### src/rtl/memprog_loader.sv
// Byte-stream loader for the CPU program memory: length header, then big-endian words
// written to consecutive addresses from 0. All outputs come straight from flops.
//
// state   | meaning
// IDLE    | waiting for start
// LEN_HI  | accept high byte of word count
// LEN_LO  | accept low byte of word count, validate it
// DAT_HI  | accept high byte of next word
// DAT_LO  | accept low byte of next word
// WRITE   | one-cycle write strobe into program memory
// DONE    | one-cycle completion pulse
// ERR     | bad word count, raise sticky err
module memprog_loader #(
    parameter int AW = 10
) (
    input  logic          clk,
    input  logic          reset_n,
    input  logic          start,
    input  logic          in_valid,
    input  logic [7:0]    in_data,
    output logic          in_ready,
    output logic          we,
    output logic [AW-1:0] wa,
    output logic [15:0]   wd,
    output logic          busy,
    output logic          done,
    output logic          err
);

    typedef enum logic [2:0] {
        S_IDLE, S_LEN_HI, S_LEN_LO, S_DAT_HI, S_DAT_LO, S_WRITE, S_DONE, S_ERR
    } state_t;

    localparam logic [16:0] DEPTH = 17'(1) << AW;

    state_t      state, state_nx;
    logic [7:0]  len_hi;
    logic [15:0] len;
    logic [AW:0] cnt;
    logic [16:0] len_in;
    logic        xfer;
    logic        len_bad;
    logic        last_word;

    assign xfer      = in_valid && in_ready;
    assign len_in    = {1'b0, len_hi, in_data};
    assign len_bad   = (len_in == 17'd0) || (len_in > DEPTH);
    assign last_word = {{(16 - AW){1'b0}}, cnt} == ({1'b0, len} - 17'd1);
    assign wa        = cnt[AW-1:0];

    always_comb begin
        state_nx = state;
        case (state)
            S_IDLE:   if (start) state_nx = S_LEN_HI;
            S_LEN_HI: if (xfer) state_nx = S_LEN_LO;
            S_LEN_LO: if (xfer) state_nx = len_bad ? S_ERR : S_DAT_HI;
            S_DAT_HI: if (xfer) state_nx = S_DAT_LO;
            S_DAT_LO: if (xfer) state_nx = S_WRITE;
            S_WRITE:  state_nx = last_word ? S_DONE : S_DAT_HI;
            S_DONE:   state_nx = S_IDLE;
            S_ERR:    state_nx = S_IDLE;
            default:  state_nx = S_IDLE;
        endcase
    end

    // Output flops are loaded from the next state so they line up with the state register.
    always_ff @(posedge clk or negedge reset_n) begin
        if (!reset_n) begin
            state    <= S_IDLE;
            in_ready <= 1'b0;
            we       <= 1'b0;
            busy     <= 1'b0;
            done     <= 1'b0;
            err      <= 1'b0;
            wd       <= 16'd0;
            len_hi   <= 8'd0;
            len      <= 16'd0;
            cnt      <= '0;
        end else begin
            state    <= state_nx;
            in_ready <= (state_nx == S_LEN_HI) || (state_nx == S_LEN_LO) ||
                        (state_nx == S_DAT_HI) || (state_nx == S_DAT_LO);
            we       <= (state_nx == S_WRITE);
            busy     <= (state_nx != S_IDLE);
            done     <= (state_nx == S_DONE);
            case (state)
                S_IDLE: begin
                    if (start) begin
                        err <= 1'b0;
                        cnt <= '0;
                    end
                end
                S_LEN_HI: if (xfer) len_hi <= in_data;
                S_LEN_LO: if (xfer) len <= len_in[15:0];
                S_DAT_HI: if (xfer) wd[15:8] <= in_data;
                S_DAT_LO: if (xfer) wd[7:0] <= in_data;
                S_WRITE:  if (!last_word) cnt <= cnt + 1'b1;
                S_ERR:    err <= 1'b1;
                default:  ;
            endcase
        end
    end

endmodule

### config.mk
export PLATFORM = asap7
export DESIGN_NAME = memprog_loader
export DESIGN_NICKNAME = d
export VERILOG_FILES = /design/src/rtl/memprog_loader.sv
export SDC_FILE = /design/constraint.sdc
export NUM_CORES = 1
export LEC_CHECK = 0
export ABC_AREA = 1
export BUFFER_PORTS_ARGS = -buffer_cell BUFx2_ASAP7_75t_R
export CORE_UTILIZATION = 64
export CORNER = BC
export CTS_CLUSTER_SIZE = 28
export DETAILED_ROUTE_END_ITERATION = 10
export GPL_TIMING_DRIVEN = 0
export PLACE_DENSITY = 0.89
export SLEW_MARGIN = 20
export SYNTH_ARGS = -nofsm -noshare
export SYNTH_HDL_FRONTEND = slang
export SYNTH_SLANG_ARGS = --single-unit
### constraint.sdc
# times in ps, capacitances in fF
create_clock -name clk -period 440 [get_ports clk]
set_input_delay 0 -clock clk [delete_from_list [all_inputs] [get_ports clk]]
set_output_delay 0 -clock clk [all_outputs]
set_load 5 [all_outputs]
==> summary.txt, run 1 <==
Routing
  – Antenna-violating nets left: 0
  – WL/cell: 1.73 um
  – Drc violations: 0
  – Vias per cell: 6.26
  – M2 WL: 309 um
  – Routed WL: 1030 um
  – WL M3: 566 um
  – DR vias: 3,728
  – DRT iter0 DRCs: 81
  – Pre-antenna DRT Iters: 4
  – Wire length on M4: 119 um

Worst setup path
  – Reg2Reg Setup Slack: 117 ps
  – Worst reg2reg path depth: 13
  – Worst setup SP type: flip-flop
  – Setup Crit Path Kind: reg2reg
  – CP required: 472 ps
  – CP Launch Point: len[0]
  – CP arrival: 354 ps
  – Reg2reg start: len[0]
  – Critical path peak fanout: 10
  – Reg2reg end: cnt[8]
  – Critical Path End: cnt[8]
  – Critical Path End Type: flip-flop

STA
  – Max-slew violation count: 0
  – Tcrit/Tclk final: 73.4%
  – Final setup skew: 4.35 ps
  – Final worst setup slack: 117 ps
  – # setup viols final: 0
  – Slew Limit Headroom: 26.9%
  – Unrepaired setup endpoints after global routing: false
  – WHS: -7.88 ps
  – Hold Vio Cnt, Final: 9
  – Fmax achieved: 3100 MHz
  – TNS Setup: 0 ps
  – Final critical-path required period: 323 ps
  – Worst Max-Slew Pin Slew: 234 ps

Pwr
  – P_leak: 31.8 nW
  – PwrDens: 17,100 nW/um2
  – Peak VDD IR: 4.04 mV
  – PnR Total Power: 1.09 mW

Global routing
  – Vias in the first global route: 3,610
  – Grt total ovfl: 0
  – First-pass GRT wire length: 1680 um
  – Largest net degree at the start of global routing: 60
  – Total GRT Usage: 10.8%

Place
  – Port bufs: 42
  – Dpl ws: 124 ps
  – Post-DP HPWL: 701 um
  – Placer Congestion: 0.547

Cells and area
  – Layout cell share with drive strength beyond 1: 31.1%
  – Antenna diodes: 0
  – Fin nets: 538
  – Area Growth Syn to Fin: 22.0%

Yosys
  – Most common cell in the netlist: DFFASRHQNx1
  – Fraction of registers with async set/reset: 100%
  – Synthesized area: 52.3 um2
  – Syn avg cell area: 0.138 um2
  – Synth top area share: 42.8%
  – Top cells by area, synth: DFFASRHQNx1, NOR2x1, XOR2x2
  – Distinct cells, synth: 25
  – Predominant post-synthesis flop cell: DFFASRHQNx1
  – Cell taking the most area after synthesis: DFFASRHQNx1
  – Synth warn: 1
  – Post-Syn Instances: 380
  – Synth cell count leaders: DFFASRHQNx1, INVx1, NOR2x1, AO21x1, NAND2x1
  – Register area share after synthesis: 42.8%
  – Synth Register Bits: 59

Clock network
  – Worst-skew pair later-pin latency: 46 ps
  – TritonCTS clock tree: done
  – CTS max path bufs: 2
  – Clk pin slew, worst setup/hold paths: 22 ps
  – CTS Buf Count: 9
  – Setup bufs post-CTS: 0
  – Post-cts resize count: 0
  – Clk sinks: 59
  – Root buf cell: BUFx2
  – H-tree depth: 3
  – Hold-fix buffers, CTS: 35

Run status
  – Failing checks: hold timing
  – Outcome: finished with violations

Die
  – Initial cell density of the core: 65.5%
  – Std cell rows: 33
  – Die area: 122 um2
  – # IOs: 43
  – Die H: 11.0 um
  – Core Footprint: 79.9 um2
  – Chip width: 11.0 um

Flow run
  – Max cap viols: 0

Hold path
  – Hold Path Class: in2async
## layout by cell type, fill, tap and decap left out
cell / count
AND2x2: 10
AND3x1: 17
AND4x1: 6
AO21x1: 35
AO32x1: 2
AOI21x1: 12
AOI22x1: 2
BUFx12: 2
BUFx2: 108
BUFx6f: 1
DFFASRHQNx1: 59
INVx1: 55
INVx3: 1
INVx4: 2
NAND2x1: 35
NAND2x2: 7
NAND3x1: 7
NOR2x1: 55
NOR2x2: 2
NOR3x1: 7
OA21x2: 6
OAI21x1: 9
OAI22x1: 4
OR2x2: 1
OR3x1: 1
TIEHIx1: 59
XNOR2x2: 3
XOR2x2: 22
## where the power goes
part | switching, mW | internal [mW] | total (mW)
Clock | 0.0770 | 0.0644 | 0.141
Combinational | 0.313 | 0.262 | 0.575
Sequential | 0.0863 | 0.290 | 0.377
Total | 0.477 | 0.617 | 1.09
## registers in the layout, indices dropped and copies added (netlist names)
signal,cells
len,16
err,1
cnt,11
done,1
busy,1
wd,16
we,1
len_hi,8
in_ready,1
state,3
## critical path, cell delays in order (launching register included)
cell and delay [ps]:
DFFASRHQNx1 59, NAND2x2 30, NOR2x2 24, NAND2x2 15, NOR2x1 11, XOR2x2 21
NAND2x1 9, NOR2x1 10, NAND2x1 15, OAI21x1 37, NAND2x2 33, BUFx6f 24
NAND2x2 8, OAI21x1 6
## kinds of logic after synthesis
kind of cell / after synthesis / share of synthesized area, %
buf+inv: 77 / 7.80
xor+xnor: 25 / 7.66
compound gates: 70 / 13.8
flops: 59 / 42.8
simple gates: 148 / 27.9
other cells: 1 / 0.0836
## routing by layer
metal | track usage, % | vias up | share of wire [%]
M1 | - | 1421 | -
M2 | 22.0 | 1998 | 30
M3 | 24.0 | 270 | 55
M4 | 2.63 | 39 | 12
M5 | 3.65 | 0 | 3.5
M6 | 0 | 0 | 0
M7 | 0 | - | 0
## cell type report
type,instances,area (um2)
Buffer,22,1.68
Tap cell,66,1.92
Fill cell,335,16.0
Inverter,55,2.41
Sequential cell,59,22.4
Tie cell,59,2.58
Clock buffer,12,1.20
Multi-Input combinational cell,243,25.8
Clock inverter,3,0.248
Timing Repair Buffer,77,5.61
## through the flow
stage          utilization, %  instances  area (um2)
5_1_grt                  79.9        596        63.8
6_report                 79.9        596        63.8
4_1_cts                  79.9        596        63.8
2_1_floorplan               -        438        54.9
3_3_place_gp             74.9        546        59.8
3_5_place_dp             74.9        546        59.8
## worst min path at each step
stage               startpoint        end  slack, ps
floorplan              reset_n       busy        -17
global placement    in_data[4]     wd[12]         21
detailed placement  in_data[4]     len[4]         21
CTS                      start        err          3
global route           reset_n    len[13]       0.01
finish                 reset_n  len_hi[7]         -8
No activity file was read; power rests on OpenSTA's default activity.
==> inputs of run 2 (changes only) <==
- ABC_AREA: 1 -> 0
- CORE_UTILIZATION: 64 -> 59
- PLACE_DENSITY: 0.89 -> 0.84
- clock period: 440 -> 340 ps (I/O delays scaled with it)
==> summary.txt, run 2 <==
Worst setup path
  – CP Cell Sequence: AND3x1, BUFx3, XNOR2x2, AOI21x1, AND5x2, AND5x2, OA21x2, BUFx6f, AO221x2
  – Worst setup SP type: flip-flop
  – Reg2reg end: cnt[10]
  – Critical Path Most Common Cell: AND5x2
  – Setup Crit Path Kind: reg2reg
  – Reg2Reg Setup Slack: 30 ps
  – Critical Path End: cnt[10]
  – CP Depth: 9
  – WP buf/inv: 2
  – Worst reg2reg path depth: 9
  – Reg2reg start: len[2]
  – Crit path largest cell delay: 57 ps
  – CP required: 372 ps
  – CP top delay family: simple AND/OR/NAND/NOR gates
  – Worst path slowest cell: DFFASRHQNx1
  – Critical Path End Type: flip-flop
  – CP arrival: 342 ps
  – CP Launch Point: len[2]
  – Critical path peak fanout: 10

Global routing
  – Total GRT Usage: 10.9%
  – Largest net degree at the start of global routing: 60
  – Grt total ovfl: 0
  – Vias in the first global route: 3,779
  – First-pass GRT wire length: 1780 um

Routing
  – Vias per cell: 6.78
  – Pre-antenna DRT Iters: 4
  – WL/cell: 1.82 um
  – Drc violations: 0
  – Antenna-violating nets left: 0
  – DRT iter0 DRCs: 55
  – Routed WL: 1080 um
  – DR vias: 4,026

Clock network
  – Post-cts resize count: 0
  – TritonCTS clock tree: done
  – Clk sinks: 59
  – H-tree depth: 3
  – CTS max path bufs: 2
  – Root buf cell: BUFx2
  – Clk pin slew, worst setup/hold paths: 23 ps
  – Worst-skew pair later-pin latency: 45 ps
  – CTS Buf Count: 9

Flow run
  – Max cap viols: 0

STA
  – Tcrit/Tclk final: 91.1%
  – # setup viols final: 0
  – Final worst setup slack: 30.1 ps
  – Slew Limit Headroom: 36.0%
  – Final setup skew: 3.15 ps
  – Unrepaired setup endpoints after global routing: false
  – Final critical-path required period: 310 ps
  – TNS Setup: 0 ps
  – WHS: 6.96 ps
  – Hold Vio Cnt, Final: 0
  – Worst Max-Slew Pin Slew: 205 ps
  – Max-slew violation count: 0
  – Fmax achieved: 3230 MHz

Yosys
  – Register area share after synthesis: 43.1%
  – Synth Register Bits: 59
  – Distinct cells, synth: 35
  – Syn avg cell area: 0.139 um2
  – Post-Syn Instances: 374
  – Synthesized area: 51.9 um2
  – Compound-Gate Fraction of Synth Area: 17.8%
  – Synth warn: 1
  – Simple-Gate Fraction of Synth Area: 25.9%
  – Xor-xnor portion of the synthesized cell area: 4.97%
  – Fraction of registers with async set/reset: 100%
  – Synth cell count leaders: DFFASRHQNx1, INVx1, NAND2x1, OA21x2, AO21x1
  – Synth top area share: 43.1%
  – Adder-cell share of the synthesized area: 0%
  – Cell taking the most area after synthesis: DFFASRHQNx1
  – Most common cell in the netlist: DFFASRHQNx1
  – Main combinational cell family by area after synthesis: simple AND/OR/NAND/NOR gates
  – Predominant post-synthesis flop cell: DFFASRHQNx1
  – Top cells by area, synth: DFFASRHQNx1, OA21x2, NAND2x1

Die
  – Core Footprint: 85.8 um2
  – Chip width: 11.4 um
  – Die H: 11.4 um
  – # IOs: 43
  – Die area: 129 um2
  – Std cell rows: 34
  – Initial cell density of the core: 60.5%

Place
  – Placer Congestion: 0.565
  – Port bufs: 42
  – Placed Cells: 542
  – Dpl ws: 40.9 ps
  – Post-DP HPWL: 740 um

Cells and area
  – Most frequent cells in the layout: BUFx2, DFFASRHQNx1, TIEHIx1
  – Layout cell share with drive strength beyond 1: 40.1%
  – Final non-filler cell total: 594
  – Biggest regs: len x16, wd x16, cnt x11
  – Antenna diodes: 0
  – Leading cell type in the layout, fill and taps excluded: BUFx2
  – Fin nets: 534
  – Area Growth Syn to Fin: 22.7%

Pwr
  – P_leak: 33.5 nW
  – PwrDens: 22,400 nW/um2
  – Peak VDD IR: 4.87 mV

Run status
  – Outcome: finished, final reports clean

Hold path
  – Hold Path Class: in2async
## run 2: changes by cell type after synthesis, sizes merged, moves of 11 or more
| cell | previous run | this run |
|---|---|---|
| NOR2 | 57 | 16 |
| OA21 | 6 | 29 |
| XOR2 | 22 | 5 |
| AND2 | 10 | 24 |
| NAND2 | 42 | 31 |
| OR3 | 1 | 12 |
## run 2: worst min-delay path, delay by kind of cell
family	cells	cell delay, ps
buf+inv	3	86
## run 2: kinds of logic after synthesis
family          after synthesis
compound gates               85
xor+xnor                     16
other cells                   1
flops                        59
buf+inv                      74
simple gates                139
## run 2: layout make-up
type | instances | area [um2]
Tie cell | 59 | 2.58
Multi-Input combinational cell | 240 | 25.3
Buffer | 28 | 2.22
Clock inverter | 3 | 0.248
Clock buffer | 12 | 1.24
Sequential cell | 59 | 22.4
Inverter | 46 | 2.01
Tap cell | 68 | 1.98
Fill cell | 394 | 22.1
Timing Repair Buffer | 79 | 5.76
## run 2: layer usage
metal / up-vias / GRT usage, % / wire length, um / share of wire [%]
M3: 337 / 23.1 / 559 / 52
M1: 1493 / - / - / -
M5: 0 / 3.31 / 32 / 3.0
M4: 35 / 3.03 / 148 / 14
M2: 2161 / 24.0 / 339 / 31
M7: - / 0 / 0 / 0
M6: 0 / 0 / 0 / 0
## run 2: how the worst min path moves through the flow
stage	startpoint	to	cells after the start
floorplan	reset_n	busy	0
global placement	in_data[0]	wd[0]	2
detailed placement	in_data[0]	wd[0]	2
CTS	reset_n	cnt[7]	2
global route	in_valid	state[1]	5
finish	reset_n	cnt[7]	3
## run 2: report_power, final
group	internal [mW]	switching [mW]
registers	0.380	0.0997
logic	0.373	0.390
clock network	0.0863	0.0992
total	0.840	0.589
## run 2: through the flow
step | area (um2) | utilization, % | total power [mW]
4_1_cts | 63.6 | 74.1 | 1.42
5_1_grt | 63.7 | 74.2 | 1.47
3_5_place_dp | 59.5 | 69.3 | 1.21
3_3_place_gp | 59.5 | 69.3 | 1.20
2_1_floorplan | 54.4 | - | 1.10
6_report | 63.7 | 74.2 | 1.43
## run 2: what timing repair did
action                    CTS  global route
setup buffers               0             0
hold endpoints to repair   56             1
hold buffers               36             1
